File: src/rtl/otp_pkg.sv
// Shared types and constants for the OTP antifuse array controller:
// FSM state encoding, host mode encodings and default timing constants.
package otp_pkg;

    typedef enum logic [3:0] {
        IDLE,
        PRG_SETUP,
        PRG_PULSE,
        PRG_VERIFY,
        PRG_NEXT,
        RD_SETUP,
        RD_SENSE,
        RD_NEXT,
        DONE
    } otp_state_t;

    localparam logic [1:0] MODE_IDLE = 2'd0;
    localparam logic [1:0] MODE_PRG  = 2'd1;
    localparam logic [1:0] MODE_READ = 2'd2;

    localparam int DEF_PULSE_CYCLES = 4;
    localparam int DEF_SENSE_CYCLES = 2;
    localparam int DEF_MAX_RETRY    = 3;

endpackage

File: src/rtl/otp_line_decode.sv
// One-hot decoder from {state, row index, column} to the array drive lines.
// Program lines and sense lines are asserted in disjoint states only.
module otp_line_decode
    import otp_pkg::*;
#(
    parameter int A          = 2,
    parameter int B          = 2,
    parameter int BIT_W      = 1,
    parameter int ADDR_WIDTH = 1
) (
    input  otp_state_t            i_state,
    input  logic [BIT_W-1:0]      i_bit,
    input  logic [ADDR_WIDTH-1:0] i_col,
    output logic [2*B-1:0]        o_pl,
    output logic [B-1:0]          o_bl,
    output logic [A-1:0]          o_wln,
    output logic [A-1:0]          o_wlp
);

    logic [B-1:0] w_colHot;
    logic [A-1:0] w_rowHot;

    always_comb begin
        w_colHot = '0;
        w_rowHot = '0;
        for (int c = 0; c < B; c++) begin
            w_colHot[c] = (int'(i_col) == c);
        end
        for (int r = 0; r < A; r++) begin
            w_rowHot[r] = (int'(i_bit) == r);
        end
    end

    // Each column owns a gate-enable / high-voltage-enable pair of program lines
    always_comb begin
        o_pl  = '0;
        o_bl  = '0;
        o_wln = '0;
        o_wlp = '0;
        case (i_state)
            PRG_PULSE: begin
                o_wlp = w_rowHot;
                for (int c = 0; c < B; c++) begin
                    o_pl[2*c +: 2] = {2{w_colHot[c]}};
                end
            end
            PRG_VERIFY, RD_SENSE: begin
                o_wln = w_rowHot;
                o_bl  = w_colHot;
            end
            default: ;
        endcase
    end

endmodule

File: src/rtl/otp_ctrl_fsm.sv
// Program/verify/read sequencer for an A-row x B-column antifuse OTP array.
// All drive lines are registered copies of the decoded current state.
module otp_ctrl_fsm
    import otp_pkg::*;
#(
    parameter int   A            = 2,
    parameter int   B            = 2,
    parameter int   PULSE_CYCLES = DEF_PULSE_CYCLES,
    parameter int   SENSE_CYCLES = DEF_SENSE_CYCLES,
    parameter int   MAX_RETRY    = DEF_MAX_RETRY,
    localparam int  ADDR_WIDTH   = (B > 1) ? $clog2(B) : 1
) (
    input  logic                  clk,
    input  logic                  reset,
    input  logic [1:0]            mode,
    input  logic [ADDR_WIDTH-1:0] column,
    input  logic [A-1:0]          data_in,
    input  logic                  writing_successful,
    output logic [2*B-1:0]        PL,
    output logic [B-1:0]          BL,
    output logic [A-1:0]          WLN,
    output logic [A-1:0]          WLP,
    output logic                  read_active,
    output logic [A-1:0]          data_out
);

    localparam int BIT_W   = (A > 1) ? $clog2(A) : 1;
    localparam int CNT_MAX = (PULSE_CYCLES > SENSE_CYCLES) ? PULSE_CYCLES : SENSE_CYCLES;
    localparam int CNT_W   = $clog2(CNT_MAX + 1);
    localparam int RETRY_W = (MAX_RETRY > 0) ? $clog2(MAX_RETRY + 1) : 1;

    localparam logic [CNT_W-1:0]   PULSE_LAST = CNT_W'(PULSE_CYCLES - 1);
    localparam logic [CNT_W-1:0]   SENSE_LAST = CNT_W'(SENSE_CYCLES - 1);
    localparam logic [BIT_W-1:0]   BIT_LAST   = BIT_W'(A - 1);
    localparam logic [RETRY_W-1:0] RETRY_LIM  = RETRY_W'(MAX_RETRY);

    otp_state_t            r_state, w_next;
    logic [CNT_W-1:0]      r_cnt;
    logic [BIT_W-1:0]      r_bit;
    logic [RETRY_W-1:0]    r_retry;
    logic [ADDR_WIDTH-1:0] r_col;
    logic [A-1:0]          r_data;
    logic [1:0]            r_startMode;
    logic [2*B-1:0]        r_pl;
    logic [B-1:0]          r_bl;
    logic [A-1:0]          r_wln, r_wlp, r_dataOut;
    logic                  r_readActive;

    logic [1:0]            w_mode;
    logic                  w_abort;
    logic [2*B-1:0]        w_pl;
    logic [B-1:0]          w_bl;
    logic [A-1:0]          w_wln, w_wlp;

    otp_line_decode #(
        .A          (A),
        .B          (B),
        .BIT_W      (BIT_W),
        .ADDR_WIDTH (ADDR_WIDTH)
    ) u_decode (
        .i_state (r_state),
        .i_bit   (r_bit),
        .i_col   (r_col),
        .o_pl    (w_pl),
        .o_bl    (w_bl),
        .o_wln   (w_wln),
        .o_wlp   (w_wlp)
    );

    always_ff @(posedge clk) begin
        if (reset) r_state <= IDLE;
        else       r_state <= w_next;
    end

    // Reserved mode 3 behaves like idle; idle during an active state aborts
    always_comb begin
        w_mode  = (mode == MODE_PRG || mode == MODE_READ) ? mode : MODE_IDLE;
        w_abort = (r_state != IDLE) && (r_state != DONE) && (w_mode == MODE_IDLE);
        w_next  = r_state;
        case (r_state)
            IDLE: begin
                if (w_mode == MODE_PRG)       w_next = PRG_SETUP;
                else if (w_mode == MODE_READ) w_next = RD_SETUP;
            end
            PRG_SETUP:  w_next = r_data[r_bit] ? PRG_PULSE : PRG_NEXT;
            PRG_PULSE:  if (r_cnt == PULSE_LAST) w_next = PRG_VERIFY;
            PRG_VERIFY: begin
                if (r_cnt == SENSE_LAST)
                    w_next = (!writing_successful && r_retry < RETRY_LIM) ? PRG_PULSE : PRG_NEXT;
            end
            PRG_NEXT:   w_next = (r_bit == BIT_LAST) ? DONE : PRG_SETUP;
            RD_SETUP:   w_next = RD_SENSE;
            RD_SENSE:   if (r_cnt == SENSE_LAST) w_next = RD_NEXT;
            RD_NEXT:    w_next = (r_bit == BIT_LAST) ? DONE : RD_SETUP;
            DONE:       if (mode != r_startMode) w_next = IDLE;
            default:    w_next = IDLE;
        endcase
        if (w_abort) w_next = IDLE;
    end

    // Operands are captured continuously while idle so they freeze on entry
    always_ff @(posedge clk) begin
        if (reset) begin
            r_cnt        <= '0;
            r_bit        <= '0;
            r_retry      <= '0;
            r_col        <= '0;
            r_data       <= '0;
            r_startMode  <= MODE_IDLE;
            r_pl         <= '0;
            r_bl         <= '0;
            r_wln        <= '0;
            r_wlp        <= '0;
            r_readActive <= 1'b0;
            r_dataOut    <= '0;
        end else begin
            r_cnt <= (w_next != r_state || r_state == IDLE || r_state == DONE) ? '0 : r_cnt + 1'b1;
            if (r_state == IDLE) begin
                r_col       <= column;
                r_data      <= data_in;
                r_bit       <= '0;
                r_retry     <= '0;
                r_startMode <= w_mode;
            end
            if (r_state == PRG_VERIFY && w_next == PRG_PULSE) r_retry <= r_retry + 1'b1;
            if ((r_state == PRG_NEXT && w_next == PRG_SETUP) ||
                (r_state == RD_NEXT && w_next == RD_SETUP)) begin
                r_bit   <= r_bit + 1'b1;
                r_retry <= '0;
            end
            if (r_state == RD_SENSE && w_next == RD_NEXT) r_dataOut[r_bit] <= writing_successful;
            r_pl         <= w_abort ? '0 : w_pl;
            r_bl         <= w_abort ? '0 : w_bl;
            r_wln        <= w_abort ? '0 : w_wln;
            r_wlp        <= w_abort ? '0 : w_wlp;
            r_readActive <= !w_abort && (r_state == RD_SETUP || r_state == RD_SENSE || r_state == RD_NEXT);
        end
    end

    assign PL          = r_pl;
    assign BL          = r_bl;
    assign WLN         = r_wln;
    assign WLP         = r_wlp;
    assign read_active = r_readActive;
    assign data_out    = r_dataOut;

endmodule

File: config.mk
export PLATFORM = ihp-sg13g2
export DESIGN_NAME = otp_ctrl_fsm
export DESIGN_NICKNAME = d
export VERILOG_FILES = /design/src/rtl/otp_pkg.sv /design/src/rtl/otp_line_decode.sv /design/src/rtl/otp_ctrl_fsm.sv
export SDC_FILE = /design/constraint.sdc
export NUM_CORES = 1
export LEC_CHECK = 0
export BUFFER_PORTS_ARGS = -buffer_cell sg13g2_buf_4
export CORE_MARGIN = 35
export CORE_UTILIZATION = 55
export CTS_CLUSTER_SIZE = 7
export DETAILED_ROUTE_END_ITERATION = 8
export GPL_ROUTABILITY_DRIVEN = 0
export GPL_TIMING_DRIVEN = 0
export PLACE_DENSITY = 0.75
export SLEW_MARGIN = 20
export SYNTH_ARGS = -nofsm -noshare
export SYNTH_HDL_FRONTEND = slang
export SYNTH_SLANG_ARGS = --single-unit
export TNS_END_PERCENT = 30
File: constraint.sdc
create_clock -name clk -period 1.45 [get_ports clk]
set_input_delay 0.145 -clock clk [delete_from_list [all_inputs] [get_ports clk]]
set_output_delay 0.145 -clock clk [all_outputs]
set_load 0.03 [all_outputs]
File: ihp-sg13g2_excerpts/config.mk
# Some lines of ihp-sg13g2/config.mk
# A value set with ?= is a default, which the design's own settings replace.
export DONT_USE_CELLS += \
sg13g2_lgcp_1 \
sg13g2_sighold \
sg13g2_slgcp_1 \
sg13g2_dfrbp_2
export CORE_MARGIN ?= 17.5
export PLACE_DENSITY ?= 0.65
export MIN_ROUTING_LAYER    ?= Metal2
export MAX_ROUTING_LAYER    ?= Metal5
File: ihp-sg13g2_excerpts/tech.lef
# Some lines of ihp-sg13g2/lef/sg13g2_tech.lef
LAYER Metal1
  TYPE ROUTING ;
  DIRECTION HORIZONTAL ;
  PITCH 0.42 ;
  WIDTH 0.16 ;
END Metal1
LAYER Metal2
  TYPE ROUTING ;
  DIRECTION VERTICAL ;
  PITCH 0.48 ;
  WIDTH 0.20 ;
END Metal2
LAYER Metal3
  TYPE ROUTING ;
  DIRECTION HORIZONTAL ;
  PITCH 0.42 ;
  WIDTH 0.20 ;
END Metal3
LAYER Metal4
  TYPE ROUTING ;
  DIRECTION VERTICAL ;
  PITCH 0.48 ;
  WIDTH 0.20 ;
END Metal4
LAYER Metal5
  TYPE ROUTING ;
  DIRECTION HORIZONTAL ;
  PITCH 0.42 ;
  WIDTH 0.20 ;
END Metal5
# Some lines of ihp-sg13g2/lef/sg13g2_stdcell.lef
SITE CoreSite
  CLASS CORE ;
  SIZE 0.48 BY 3.78 ;
END CoreSite
File: ihp-sg13g2_excerpts/setRC.tcl
# Some lines of ihp-sg13g2/setRC.tcl
# kohm/um and pF/um, for estimates until the routed wires are extracted.
set_layer_rc -layer Metal2 -resistance 2.53519E-03 -capacitance 1.69121E-04
set_layer_rc -layer Metal3 -resistance 1.54329E-03 -capacitance 1.82832E-04
set_layer_rc -layer Metal4 -resistance 6.31424E-04 -capacitance 1.66454E-04
set_layer_rc -layer Metal5 -resistance 6.84051E-04 -capacitance 8.57431E-05
set_wire_rc -signal -resistance 2.07259E-03 -capacitance 1.73072E-04
set_wire_rc -clock -resistance 2.48603E-03 -capacitance 1.44812E-04
File: ihp-sg13g2_excerpts/cells.lib
/* Parts of the Liberty data used for synthesis and timing (excerpt, values as in the source).
   Cells: for some kinds of gate, the type with the most total area after synthesis (run 1). Some
   cells of the worst setup path after synthesis (run 1) are included. Some of that path's arcs have
   their delay table, with only the index points near the path's slews and loads. Of an arc's
   conditions, only those that set its delay on the path are kept. Everything else is left out. */
/* ihp-sg13g2/lib/sg13g2_stdcell_typ_1p20V_25C.lib */
library (sg13g2_stdcell_typ_1p20V_25C) {
  delay_model : table_lookup;
  capacitive_load_unit (1,pf);
  leakage_power_unit : "1pW";
  time_unit : "1ns";
  voltage_unit : "1V";
  input_threshold_pct_fall : 50;
  input_threshold_pct_rise : 50;
  nom_temperature : 25;
  nom_voltage : 1.2;
  output_threshold_pct_fall : 50;
  output_threshold_pct_rise : 50;
  slew_lower_threshold_pct_fall : 20;
  slew_lower_threshold_pct_rise : 20;
  slew_upper_threshold_pct_fall : 80;
  slew_upper_threshold_pct_rise : 80;
  operating_conditions (sg13g2_stdcell_typ_1p20V_25C) {
    process : 1;
    temperature : 25;
    voltage : 1.2;
  }
  lu_table_template (TIMING_DELAY_7x7ds1) {
    variable_1 : input_net_transition;
    variable_2 : total_output_net_capacitance;
  }
  cell (sg13g2_a21oi_1) {
    area : 9.072;
    cell_leakage_power : 114.477;
    pin (Y) {
      direction : "output";
      function : "!((A1*A2)+B1)";
    }
    pin (A1) {
      direction : "input";
      capacitance : 0.00301392;
    }
    pin (A2) {
      direction : "input";
      capacitance : 0.00304949;
    }
    pin (B1) {
      direction : "input";
      capacitance : 0.00287829;
    }
  }
  cell (sg13g2_a221oi_1) {
    area : 14.5152;
    pin (Y) {
      direction : "output";
      function : "!((A1*A2)+(B1*B2)+C1)";
      timing () {
        related_pin : "C1";
        timing_sense : negative_unate;
        timing_type : combinational;
        when : "(!A1 * !A2 * B1 * !B2)";
        cell_fall (TIMING_DELAY_7x7ds1) {
          index_1 ("0.0186, 0.0966");
          index_2 ("0.001, 0.0234");
          values ( \
            "0.0251661, 0.0766591", \
            "0.0502462, 0.123242" \
          );
        }
      }
    }
    pin (A1) {
      direction : "input";
      capacitance : 0.00296655;
    }
    pin (A2) {
      direction : "input";
      capacitance : 0.00300247;
    }
    pin (B1) {
      direction : "input";
      capacitance : 0.00292453;
    }
    pin (B2) {
      direction : "input";
      capacitance : 0.00302059;
    }
    pin (C1) {
      direction : "input";
      capacitance : 0.0028559;
    }
  }
  cell (sg13g2_buf_4) {
    area : 14.5152;
    pin (X) {
      direction : "output";
      function : "A";
      timing () {
        related_pin : "A";
        timing_sense : positive_unate;
        timing_type : combinational;
        cell_fall (TIMING_DELAY_7x7ds1) {
          index_1 ("0.0186, 0.0966");
          index_2 ("0.001, 0.0936");
          values ( \
            "0.0624446, 0.126646", \
            "0.0998451, 0.165055" \
          );
        }
      }
    }
    pin (A) {
      direction : "input";
      capacitance : 0.00370215;
    }
  }
  cell (sg13g2_buf_8) {
    area : 23.5872;
    cell_leakage_power : 692.69;
    pin (X) {
      direction : "output";
      function : "A";
    }
    pin (A) {
      direction : "input";
      capacitance : 0.00856578;
    }
  }
  cell (sg13g2_dfrbpq_1) {
    area : 48.9888;
    cell_leakage_power : 510.516;
    pin (Q) {
      direction : "output";
      function : "IQ";
      timing () {
        related_pin : "CLK";
        timing_sense : non_unate;
        timing_type : rising_edge;
        cell_fall (TIMING_DELAY_7x7ds1) {
          index_1 ("0.0186, 0.0966");
          index_2 ("0.001, 0.0234");
          values ( \
            "0.154285, 0.209118", \
            "0.191894, 0.246853" \
          );
        }
      }
    }
    pin (CLK) {
      direction : "input";
      capacitance : 0.00276968;
    }
    pin (D) {
      direction : "input";
      capacitance : 0.00141962;
    }
    pin (RESET_B) {
      direction : "input";
      capacitance : 0.00508666;
    }
    ff (IQ,IQN) {
      clear : "RESET_B'";
      clocked_on : "CLK";
      next_state : "D";
    }
  }
  cell (sg13g2_nand2_1) {
    area : 7.2576;
    cell_leakage_power : 81.2456;
    pin (Y) {
      direction : "output";
      function : "!(A*B)";
    }
    pin (A) {
      direction : "input";
      capacitance : 0.00288593;
    }
    pin (B) {
      direction : "input";
      capacitance : 0.00297812;
    }
  }
  cell (sg13g2_nor2b_1) {
    area : 9.072;
    cell_leakage_power : 130.258;
    pin (Y) {
      direction : "output";
      function : "!(A+!B_N)";
    }
    pin (A) {
      direction : "input";
      capacitance : 0.00292348;
    }
    pin (B_N) {
      direction : "input";
      capacitance : 0.00226593;
    }
  }
  cell (sg13g2_nor4_2) {
    area : 21.7728;
    pin (Y) {
      direction : "output";
      function : "!(A+B+C+D)";
      timing () {
        related_pin : "D";
        timing_sense : negative_unate;
        timing_type : combinational;
        cell_rise (TIMING_DELAY_7x7ds1) {
          index_1 ("0.0186, 0.0966");
          index_2 ("0.001, 0.0468");
          values ( \
            "0.0622659, 0.339914", \
            "0.0865372, 0.365531" \
          );
        }
      }
    }
    pin (A) {
      direction : "input";
      capacitance : 0.00575888;
    }
    pin (B) {
      direction : "input";
      capacitance : 0.00571716;
    }
    pin (C) {
      direction : "input";
      capacitance : 0.00567206;
    }
    pin (D) {
      direction : "input";
      capacitance : 0.00553397;
    }
  }
  cell (sg13g2_or4_1) {
    area : 14.5152;
    pin (X) {
      direction : "output";
      function : "(A+B+C+D)";
      timing () {
        related_pin : "B";
        timing_sense : positive_unate;
        timing_type : combinational;
        cell_fall (TIMING_DELAY_7x7ds1) {
          index_1 ("0.0186, 0.0966, 0.174");
          index_2 ("0.001, 0.0234");
          values ( \
            "0.181325, 0.268258", \
            "0.207851, 0.294941", \
            "0.227657, 0.315357" \
          );
        }
      }
    }
    pin (A) {
      direction : "input";
      capacitance : 0.00258785;
    }
    pin (B) {
      direction : "input";
      capacitance : 0.00249715;
    }
    pin (C) {
      direction : "input";
      capacitance : 0.00246439;
    }
    pin (D) {
      direction : "input";
      capacitance : 0.00238229;
    }
  }
}
== Word-level counts from Yosys, hierarchy flattened ==
Cells that the tools add are included.
Widths: inputs -> output; s select.

* Register bits after elaboration: 27
* Bits in latches: 0
* Memory bits (writable): 0
* Memory bits (read-only): 0
* Input port bits: 8
* Word-level logic and storage cells: 93
* Memories kept: 0

* $add $sub $neg: 3
* $mul: 0
* Div/mod/pow operators: 0
* Order comparisons: 3
* Eq/ne operators: 21
* Shift-type cells: 0
* Muxes and demuxes: 22
* Bitwise logic cells: 4
* Reduce and logical (&&, ||, !) cells: 27

{| class="wikitable"
|+ Operators with widths
! kind !! number
|-
| $mux 4 || 9
|-
| $pmux 4 s9 || 1
|-
| $eq 4x3->1 const B || 6
|-
| $eq 4x2->1 const B || 3
|-
| $logic_and 1x1->1 || 9
|-
| $eq 4x1->1 const B || 2
|-
| $logic_or 1x1->1 || 6
|-
| $mux 2 || 3
|-
| $mux 3 || 2
|-
| $reduce_or 2->1 || 3
|-
| $reduce_or 3->1 || 2
|-
| $mux 1 || 5
|-
| $eq 2x1->1 const B || 2
|-
| $eq 2x2->1 const B || 2
|-
| $eq 4x4->1 const B || 1
|-
| $logic_not 4->1 || 1
|-
| $ne 4x4->1 || 1
|-
| $ne 4x4->1 const B || 1
|-
| $not 1->1 || 4
|-
| $reduce_bool 2->1 || 2
|-
| $reduce_bool 4->1 || 1
|-
| $add 3x1->3 const B || 1
|-
| $eq 3x1->1 const B || 1
|-
| $eq 3x2->1 const B || 1
|-
| 10 further kinds || 11
|}

== Depth between registers and ports, before layout ==
Gate-level depths: netlist (run 1).

* Word-level depth: 12
* Gate-level depth with buffers: 7
* Mapped depth without buffers: 6

== Hierarchy ==
Synthesis (run 1) repeated with hierarchy kept, for this count alone.

* Cell total of the unflattened synthesis: 166
* Area, all modules: 2,728.6 µm²

{| class="wikitable"
|+ Modules (own cells, without submodules)
! module !! instances !! cells an instance !! area each (µm²) !! seq. area each (µm²)
|-
| otp_ctrl_fsm || 1 || 152 || 2,594.4 || 1,371.7
|-
| otp_line_decode || 1 || 14 || 134.3 || 0.0
|}

== Worst setup path before layout (run 1) ==
Ideal clock, no wire load.

* Path type: reg2reg
* Start point: register r_state[0]
* End point: register r_dataOut[0] (netlist: data_out[0])
* Setup time: 0.122 ns
* Data arrival time: 1.024 ns
* Slack: 0.304 ns
* Stages on the path, launching flop included: 8
* Buffers on the path: 1
* Period minus slack after synthesis: 1.146 ns
* Cell sequence: dfrbpq_1 > or4_1 > buf_4 > nor3_2 > a221oi_1 > and2_1 > nor4_2 > mux2_1

* Cells in the longest elaborated chain, start to end: 6
* Elaborated cells between the ends (all ways): 23
* Those cells by class: 10 x eq/ne; 8 x mux; 5 x reduce/logical

{| class="wikitable"
|+ RTL lines
! item !! RTL line !! RTL
|-
| start, declared || otp_ctrl_fsm.sv:37 || <nowiki>otp_state_t r_state, w_next;</nowiki>
|-
| start signal, assigned || otp_ctrl_fsm.sv:72 || <nowiki>else r_state <= w_next;</nowiki>
|-
| $mux 4, or another cell as far along || otp_ctrl_fsm.sv:83 || <nowiki>else if (w_mode == MODE_READ) w_next = RD_SETUP;</nowiki>
|-
| $mux 4 or $logic_and 1x1->1 (tied branches) || otp_ctrl_fsm.sv:82, otp_ctrl_fsm.sv:78 ||
|-
| $pmux 4 s9 or $logic_and 1x1->1 (tied branches) || otp_ctrl_fsm.sv:80, otp_ctrl_fsm.sv:78 ||
|-
| $mux 4 || otp_ctrl_fsm.sv:98 || <nowiki>if (w_abort) w_next = IDLE;</nowiki>
|-
| $eq 4x3->1 || otp_ctrl_fsm.sv:131 || <nowiki>if (r_state == RD_SENSE && w_next == RD_NEXT) r_dataOut[r_bit] <= writing_successful;</nowiki>
|-
| $logic_and 1x1->1 (*) || otp_ctrl_fsm.sv:131 ||
|-
| end signal, assigned by index || otp_ctrl_fsm.sv:131 ||
|-
| end, declared || otp_ctrl_fsm.sv:46 || <nowiki>logic [A-1:0] r_wln, r_wlp, r_dataOut;</nowiki>
|}

Mark *: on every way between the ends. The rest lies on a longest branch, timed or not.
A chain may end at the register's enable or synchronous reset.

== Worst setup path after layout (run 1) ==
* Start point: register r_state[2]
* End point: register r_cnt[1]

* Cells in the longest elaborated chain, start to end: 8
* Elaborated cells between the ends (all ways): 25
* Those cells by class: 10 x eq/ne; 8 x mux; 7 x reduce/logical

{| class="wikitable"
|+ RTL lines
! item !! RTL line !! RTL
|-
| $mux 4, or another cell as far along || otp_ctrl_fsm.sv:83 ||
|-
| $mux 4 or $logic_and 1x1->1 (tied branches) || otp_ctrl_fsm.sv:82, otp_ctrl_fsm.sv:78 ||
|-
| $pmux 4 s9 or $logic_and 1x1->1 (tied branches) || otp_ctrl_fsm.sv:80, otp_ctrl_fsm.sv:78 ||
|-
| $mux 4 || otp_ctrl_fsm.sv:98 ||
|-
| $ne 4x4->1 || otp_ctrl_fsm.sv:117 || <nowiki>r_cnt <= (w_next != r_state || r_state == IDLE || r_state == DONE) ? '0 : r_cnt + 1'b1;</nowiki>
|-
| $logic_or 1x1->1 || otp_ctrl_fsm.sv:117 ||
|-
| $logic_or 1x1->1 (*) || otp_ctrl_fsm.sv:117 ||
|-
| $reduce_or 2->1 (no source line) (*) || -- ||
|-
| end signal, assigned || otp_ctrl_fsm.sv:117 ||
|-
| end, declared || otp_ctrl_fsm.sv:38 || <nowiki>logic [CNT_W-1:0] r_cnt;</nowiki>
|}

Marks and branches as above.

== The excerpt's cells in the synthesized netlist (run 1) ==
{| class="wikitable"
|+ Cells by type
! library cell !! number !! area of all instances (µm²)
|-
| dfrbpq_1 || 26 || 1,273.7
|-
| nand2_1 || 17 || 123.4
|-
| a21oi_1 || 13 || 117.9
|-
| nor2b_1 || 12 || 108.9
|-
| buf_8 || 4 || 94.3
|-
| a221oi_1 || 5 || 72.6
|-
| nor4_2 || 2 || 43.5
|-
| buf_4 || 2 || 29.0
|-
| or4_1 || 1 || 14.5
|-
| other types (21) || 86 || 834.6
|-
| total || 168 || 2,712.5
|}

== Worst setup path after synthesis (run 1), arc by arc ==
Ideal clock, no wire load.

* Path type: reg2reg
* Clock arrival at the launching flip-flop: 0.0000 ns

{| class="wikitable"
|+ Arc by arc
! library cell !! pins !! edge in and out !! input transition (ns) !! output load (pF) !! cell delay (ns) !! arrival at the output (ns)
|-
| dfrbpq_1 || CLK -> Q || rise -> fall || 0.0000 || 0.0188 || 0.1889 || 0.1889
|-
| or4_1 || B -> X || fall -> fall || 0.0656 || 0.0036 || 0.2072 || 0.3961
|-
| buf_4 || A -> X || fall -> fall || 0.0439 || 0.0286 || 0.0938 || 0.4899
|-
| nor3_2 || C -> Y || fall -> rise || 0.0372 || 0.0059 || 0.0741 || 0.5640
|-
| a221oi_1 || C1 -> Y || rise -> fall || 0.0757 || 0.0098 || 0.0699 || 0.6339
|-
| and2_1 || A -> X || fall -> fall || 0.1113 || 0.0105 || 0.1184 || 0.7522
|-
| nor4_2 || D -> Y || fall -> rise || 0.0447 || 0.0051 || 0.0952 || 0.8475
|-
| mux2_1 || S -> X || rise -> fall || 0.1091 || 0.0014 || 0.1767 || 1.0242
|}

* Data arrival time: 1.0242 ns
* Required time: 1.3283 ns
* Slack: 0.3041 ns

==> impl_metrics.ini, run 1 <==
[logic_synthesis]
synth_area_mm2 = 0.00271
syn_inst = 168
synth_top_area_share_pct = 47.0
ys_warn_count = 1
synth_area_leaders = dfrbpq_1 47%, nand2_1 4.5%, a21oi_1 4.3%
ys_types = 30
synth.largest_area_cell = dfrbpq_1
ys_seq_elements = 26
syn_avg_cell_area_um2 = 16.1
ys_seq_area_share_pct = 47.0

[clocking]
cts_tree = built
path_clk_slew_ns = 0.05
numClockSinks = 26
clk_path_buf_depth = 2
numCtsBuffers = 5
htree_num_levels = 2
cts_root_buf = buf_4
clock_latency_ns = 0.19

[power_and_ir_drop]
pwr_density_cell_mw_per_mm2 = 541
p_leak_uw = 0.0865
peakVddDrop_v = 0.00781
p_total_uw = 1880

[floorplan]
fp.dieArea_mm2 = 0.0197
tapCellCount = 0
boundaryPins = 21
die_height_um = 140
initial_core_util_pct = 60.2
rows = 17
coreArea_mm2 = 0.00450
die_w_um = 140

[setup_path]
start_kind = flop
timing.rr.end = r_cnt[1]$_SDFF_PP0_
rr_worst_depth = 10
rr_startpoint = r_state[2]$_SDFF_PP0_
slowest_stage = or4_1
worst-path-max-fanout = 4
criticalPathCategory = flop to flop
worstPathCellList = or4_1, buf_8, buf_16, nor3_2, a221oi_1, buf_2, buf_1, mux2_2, nand3_1, a21oi_1
critical_path.top_delay_family = simple AND/OR/NAND/NOR gates
cp.required_ns = 1.52
worstPathArrival_ns = 1.53
worst-path-buf-inv = 4
max_stage_delay_ns = 0.22
r2r_slack_ns = -0.008
crit_start = r_state[2]$_SDFF_PP0_
critPathCaptureType = flop

[timing]
finClkSkew_ns = 0.00672
whs_ns = 0.120
finalWorstSetupSlack_ns = -0.00850
min_period_ns = 1.46
finalHoldViolCount = 0
grt_setup_unrepaired = yes
maxSlewViolCount = 0
fmax_ghz = 0.686
fin_crit_sh_pct = 101
max_slew.worst_pin.slew_ns = 0.303
slew_headroom_pct = 87.9
drv_fanout = 0
final.setup.tns_ns = -0.0202
setup-violations-final = 3

[job]
cap_violations = 0

[min_path]
hold_start = data_in[1]
holdPathEnd = r_data[1]$_SDFFE_PP0P_
min_path_cells = 3
worstHoldPathType = input port to flop

[final_layout]
fin_cells = 239
final_common_cell = buf_4
seq_area_mm2 = 0.00128
drive_above_1_share_pct = 20.1
layout.cells.most_common_list = 27 x buf_4, 26 x tiehi, 23 x dfrbpq_1
fin_area_mm2 = 0.00349
diodes = 0
nets = 247
syn_to_final_growth_pct = 28.5
fill_cells = 198
multi_input_area_mm2 = 0.00126

[drt]
wl_metal4_um = 275
wl_metal2_um = 3020
metal3_length_um = 2210
dr.first_iter.drc_count = 67
via_per_inst = 5.74
routed_wl_um = 5520
drtAntennaViolNets = 0
highest_layer = Metal5
via_count = 1371
drc = 0
first_pass_iters = 4
routedWlPerCell_um = 23.1

[global_route]
grt_first_pass_wirelength_um = 7970
grt-ovfl-total = 0
grt_util_all_layers_pct = 3.51
first_global_vias = 1284
antenna_found_initial = 0
grt_max_degree = 9

[place]
numPortBuffers = 20
placedInstanceArea_mm2 = 0.00324
placedCellCount = 220
hpwl_um = 4140

[run_status]
violations = negative setup slack
outcome = complete, but fails checks
[per-stage QoR]
step	setup slack (ns)	util [%]
6_report	-0.00850	77.4
5_1_grt	-0.0825	77.4
4_1_cts	0.00218	74.1
3_5_place_dp	-0.0201	71.8
3_3_place_gp	0.159	70.7
2_1_floorplan	0.304	-
[how the worst max path moves through the flow]
| stage | to | slack, ns | cells past startpoint |
|---|---|---|---|
| after floorplan | data_out[0]$_SDFFE_PP0P_ | 0.30 | 7 |
| after global placement | data_out[0]$_SDFFE_PP0P_ | 0.16 | 7 |
| after detailed placement | data_out[1]$_SDFFE_PP0P_ | -0.02 | 8 |
| after CTS | data_out[1]$_SDFFE_PP0P_ | 0.002 | 9 |
| after global routing | data_out[0]$_SDFFE_PP0P_ | -0.08 | 9 |
| final | r_cnt[1]$_SDFF_PP0_ | -0.008 | 10 |
[kinds of logic after synthesis]
kind of cell,Yosys count,synth area share (%)
AO/OA/AOI/OAI,29,11.0
AND/OR/NAND/NOR,85,28.5
flip-flops,26,47.0
other,1,0.268
XOR/XNOR,7,3.75
multiplexers,4,2.74
buffers and inverters,16,6.76
[metal layers]
layer	GRT usage (%)	vias up
Metal1	-	703
Metal2	9.26	616
Metal3	5.22	50
Metal4	0	2
Metal5	0	-
[state kept, by name, summed over array words and instances, names as in the netlist, 2 cells and up]
register     cells
data_out         2
r_retry          2
r_startMode      2
r_data           2
BL               2
WLN              2
PL               2
r_state          4
WLP              2
r_cnt            3
[synth_stat cells]
master and n:
dfrbpq_1 26, nand2_1 17, nor2_1 14, a21oi_1 13, nor2b_1 12, and2_1 10, nand3_1 9, o21ai_1 8
inv_1 7, nor3_1 6, a221oi_1 5, xnor2_1 5, buf_8 4, or2_1 4, buf_1 3, mux2_1 3
nand2b_1 3, a21o_1 2, buf_4 2, nor3_2 2, nor4_2 2, or3_1 2, xor2_1 2, a22oi_1 1
mux2_2 1, nand4_1 1, nor2_2 1, nor4_1 1, or4_1 1, tiehi 1
[report_power, final]
group / internal, uW / switching (uW)
registers: 1030 / 22.8
logic: 272 / 274
clock network: 132 / 153
total: 1430 / 449
[area by class of cell]
class                      count  share of cell area (%)
sequential                    26                    36.7
multi-input combinational    125                    36.2
timing repair buffer          39                    13.7
tie                           26                    5.41
buffer                         9                    4.42
clock buffer                   5                    2.08
inverter                       7                    1.09
clock inverter                 2                   0.312
[timing repair]
item	CTS	global route
pin swaps	1	7
setup endpoints to repair	6	7
hold buffers	0	0
gates resized for setup	4	11
setup buffers	1	11
[worst min-delay path, cell delays in order]
cell and delay (ns):
buf_4 0.06, nand2_1 0.03, a21oi_1 0.05
(Power assumes the default switching activity.)
==> inputs of run 2 (changes only) <==
Settings changed: CAP_MARGIN from default to 15, SKIP_LAST_GASP from default to 1.
==> run 2 against run 1 <==
Against the previous run:
- the flow still finishes with violations (negative setup slack)
- worst hold slack worse by 0.00099 ns
- sequential share of layout area up 0.057 points
- first-iteration DRC count shrank 21%
- non-clock buffer count did not move
- clock power is 1% lower
- critical endpoint unchanged
- largest cell class unchanged
- largest power group unchanged
==> impl_metrics.ini, run 2 (synthesis results as in run 1) <==
[run_status]
outcome = complete, but fails checks
violations = negative setup slack

[floorplan]
initial_core_util_pct = 60.2
fp.dieArea_mm2 = 0.0197
coreArea_mm2 = 0.00450
die_height_um = 140
tapCellCount = 0
boundaryPins = 21
die_w_um = 140
rows = 17

[drt]
dr.first_iter.drc_count = 53
first_pass_iters = 4
drc = 0
via_per_inst = 5.78
routed_wl_um = 5570
routedWlPerCell_um = 23.3
drtAntennaViolNets = 0
via_count = 1382

[global_route]
grt_util_all_layers_pct = 3.51
grt_first_pass_wirelength_um = 7970
first_global_vias = 1284
grt_max_degree = 9
antenna_found_initial = 0
grt-ovfl-total = 0

[final_layout]
largest_reg_flops = 4
layout.cells.most_common_list = 26 x tiehi, 26 x buf_4, 23 x dfrbpq_1
largest-register = r_state
diodes = 0
syn_to_final_growth_pct = 28.3
drive_above_1_share_pct = 20.1
nets = 247
fin_cells = 239
reg_top3 = r_state x4, r_cnt x3

[clocking]
numClockSinks = 26
cts_hold_buffers = 0
cts_root_buf = buf_4
cts_tree = built
numCtsBuffers = 5
htree_num_levels = 2
path_clk_slew_ns = 0.05
clk_path_buf_depth = 2
clock_latency_ns = 0.19

[place]
numPortBuffers = 20
hpwl_um = 4140
placedCellCount = 220

[timing]
slew_headroom_pct = 87.4
finalHoldViolCount = 0
fmax_ghz = 0.679
whs_ns = 0.119
finClkSkew_ns = 0.00572
finalWorstSetupSlack_ns = -0.0230
drv_fanout = 0
max_slew.worst_pin.slew_ns = 0.315
maxSlewViolCount = 0
grt_setup_unrepaired = yes
fin_crit_sh_pct = 102
setup-violations-final = 4
min_period_ns = 1.47

[setup_path]
worst-path-max-fanout = 4
start_kind = flop
cp.required_ns = 1.52
critPathCaptureType = flop
criticalPathCategory = flop to flop
worstPathArrival_ns = 1.54

[power_and_ir_drop]
peakVddDrop_v = 0.00836
pwr_density_cell_mw_per_mm2 = 540
p_leak_uw = 0.0868

[job]
cap_violations = 0

[min_path]
worstHoldPathType = input port to flop
==> run 2: cell types whose count changed in the layout (fill, tap and decap cells not counted) <==
cell / before / now
buf_2: 3 / 4
buf_4: 27 / 26
==> run 2: power by group <==
part | internal, uW | switching [uW]
logic | 267 | 277
clock network | 132 | 149
registers | 1030 | 22.9
total | 1430 | 449
==> run 2: critical path: stages, from the launching register on <==
cell and delay, ns:
dfrbpq_2 0.20, or4_1 0.23, buf_8 0.09, buf_16 0.07
nor3_2 0.11, a221oi_1 0.06, buf_2 0.12, buf_1 0.08
mux2_2 0.14, nand3_1 0.15, a21oi_1 0.09
==> run 2: cell type report <==
cell class / count / area [um2]
plain buffers: 9 / 154
clock buffers: 5 / 72.6
clock inverters: 2 / 10.9
fillers: 198 / 1020
inverters: 7 / 38.1
multi-input cells: 125 / 1260
flip-flops and latches: 26 / 1280
tie cells: 26 / 189
repair buffers: 39 / 474
==> run 2: what timing repair did <==
action / in CTS / in global routing
setup endpoints to repair: 6 / 7
resized for setup: 3 / 11
setup buffers: 1 / 11
pin swaps: 1 / 6
==> run 2: worst paths after layout <==
kind / from / endpoint / slack (ns) / cells past startpoint
setup / recovery: r_state[2]$_SDFF_PP0_ / r_cnt[1]$_SDFF_PP0_ / -0.02 / 10
hold / removal: data_in[1] / r_data[1]$_SDFFE_PP0P_ / 0.12 / 3
setup reg to reg: r_state[2]$_SDFF_PP0_ / r_cnt[1]$_SDFF_PP0_ / -0.02 / 10
hold reg to reg: r_col$_SDFFE_PP0P_ / BL[0]$_SDFF_PP0_ / 0.29 / 1
==> run 2: per-layer routing <==
metal / vias to the layer above / GRT usage [%] / wire [um]
Metal3: 67 / 5.22 / 2200
Metal4: 0 / 0 / 320
Metal5: - / 0 / 0
Metal1: 701 / - / -
Metal2: 614 / 9.26 / 3050
==> run 2: metrics by stage <==
stage	area (um2)	TNS (ns)	utilization [%]	setup WS [ns]	total power, uW
final	3480	-0.0641	77.3	-0.0230	1880
after global routing	3480	-0.317	77.3	-0.0713	1950
after CTS	3330	-0.00508	74.0	-0.00508	1760
after detailed placement	3240	-0.0372	71.8	-0.0201	1470
after global placement	3180	0	70.7	0.159	1440
after floorplan	2890	0	-	0.304	1360
==> inputs of run 3 (changes only) <==
Settings changed: HOLD_SLACK_MARGIN from default to 0.15.
==> run 3 against run 2 <==
Against the previous run:
- the flow still finishes with violations (negative setup slack)
- critical endpoint unchanged
- largest cell class unchanged
- clock skew increased by 0.00058 ns
- highest routed layer unchanged
- sequential share of layout area decreased by 0.51 points
- worst setup slack got worse by 0.0053 ns
==> impl_metrics.ini, run 3 (synthesis results as in run 1) <==
[power_and_ir_drop]
peakVddDrop_v = 0.00836
pwr_density_cell_mw_per_mm2 = 533
p_leak_uw = 0.0844

[timing]
fmax_ghz = 0.676
drv_fanout = 0
finalWorstSetupSlack_ns = -0.0283
min_period_ns = 1.48
slew_headroom_pct = 88.0
max_slew.worst_pin.slew_ns = 0.300
finalHoldViolCount = 0
setup-violations-final = 3
fin_crit_sh_pct = 102
finClkSkew_ns = 0.00630
grt_setup_unrepaired = yes
maxSlewViolCount = 0
whs_ns = 0.160

[global_route]
antenna_found_initial = 0
grt_util_all_layers_pct = 3.55
first_global_vias = 1304
grt-ovfl-total = 0
grt_first_pass_wirelength_um = 8070
grt_max_degree = 9

[run_status]
violations = negative setup slack
outcome = complete, but fails checks

[drt]
routed_wl_um = 5570
drc = 0
first_pass_iters = 4
routedWlPerCell_um = 23.0
dr.first_iter.drc_count = 56
drtAntennaViolNets = 0
via_per_inst = 5.74
via_count = 1390

[setup_path]
worstPathArrival_ns = 1.55
rr_startpoint = r_state[2]$_SDFF_PP0_
worst-path-max-fanout = 4
cp.required_ns = 1.52
start_kind = flop
critPathCaptureType = flop
criticalPathCategory = flop to flop
crit_start = r_state[2]$_SDFF_PP0_

[floorplan]
tapCellCount = 0
die_w_um = 140
rows = 17
die_height_um = 140
initial_core_util_pct = 60.2
boundaryPins = 21
fp.dieArea_mm2 = 0.0197
coreArea_mm2 = 0.00450

[clocking]
htree_num_levels = 2
numCtsBuffers = 5
path_clk_slew_ns = 0.05
cts_tree = built
clk_path_buf_depth = 2
clock_latency_ns = 0.19
numClockSinks = 26
cts_root_buf = buf_4

[final_layout]
diodes = 0
syn_to_final_growth_pct = 30.1
largest_reg_flops = 4
reg_top3 = r_state x4, r_cnt x3
nets = 250
fill_cells = 195
drive_above_1_share_pct = 19.8
layout.cells.most_common_list = 26 x tiehi, 26 x buf_4, 23 x dfrbpq_1
fin_cells = 242
largest-register = r_state

[min_path]
hold_start = mode[0]
worstHoldPathType = input port to flop

[place]
placedCellCount = 220
dp_slack_ns = -0.0201
numPortBuffers = 20
hpwl_um = 4140

[job]
cap_violations = 0
## run 3: layer usage
metal   wire length, um  part of all wire (%)  GRT usage [%]
Metal5                0                     0              0
Metal4              416                   7.5              0
Metal2             2950                    53           9.37
Metal3             2200                    40           5.27
## run 3: critical path, cell delays in order (launching register included)
cell	delay, ns
dfrbpq_2	0.20
or4_1	0.23
buf_8	0.09
buf_16	0.07
nor3_2	0.11
a221oi_1	0.06
buf_2	0.12
buf_1	0.08
mux2_2	0.14
nand3_1	0.16
a21oi_1	0.09
## run 3: power by group
part	internal, uW	switching [uW]	total [uW]
registers	1030	23.0	1050
logic	271	276	546
clock network	132	150	282
total	1430	449	1880
## run 3: through the flow
step / instance area (um2) / total power (uW) / utilization [%] / TNS [ns]
finish: 3530 / 1880 / 78.4 / -0.0803
global route: 3530 / 1950 / 78.4 / -0.293
CTS: 3380 / 1770 / 75.1 / -0.00508
detailed placement: 3240 / 1470 / 71.8 / -0.0372
global placement: 3180 / 1440 / 70.7 / 0
floorplan: 2890 / 1360 / - / 0
## run 3: layout make-up
class | count | area, um2 | share of cell area, %
flip-flops and latches | 26 | 1280 | 36.2
multi-input cells | 125 | 1260 | 35.8
repair buffers | 42 | 523 | 14.8
tie cells | 26 | 189 | 5.35
plain buffers | 9 | 154 | 4.37
clock buffers | 5 | 72.6 | 2.06
inverters | 7 | 38.1 | 1.08
clock inverters | 2 | 10.9 | 0.308
## run 3: path summary, 6_finish.rpt
path	to	slack, ns	cells after the start
min	r_startMode[0]$_SDFFE_PP0P_	0.16	3
min reg2reg	BL[0]$_SDFF_PP0_	0.29	1
max reg2reg	r_cnt[1]$_SDFF_PP0_	-0.03	10
max	r_cnt[1]$_SDFF_PP0_	-0.03	10
## run 3: repair_timing
action,4_1_cts,5_1_grt
setup buffers,1,11
pin swaps,1,6
hold endpoints to repair,3,0
hold buffers,3,0
gates resized for setup,3,11
setup endpoints to repair,6,7
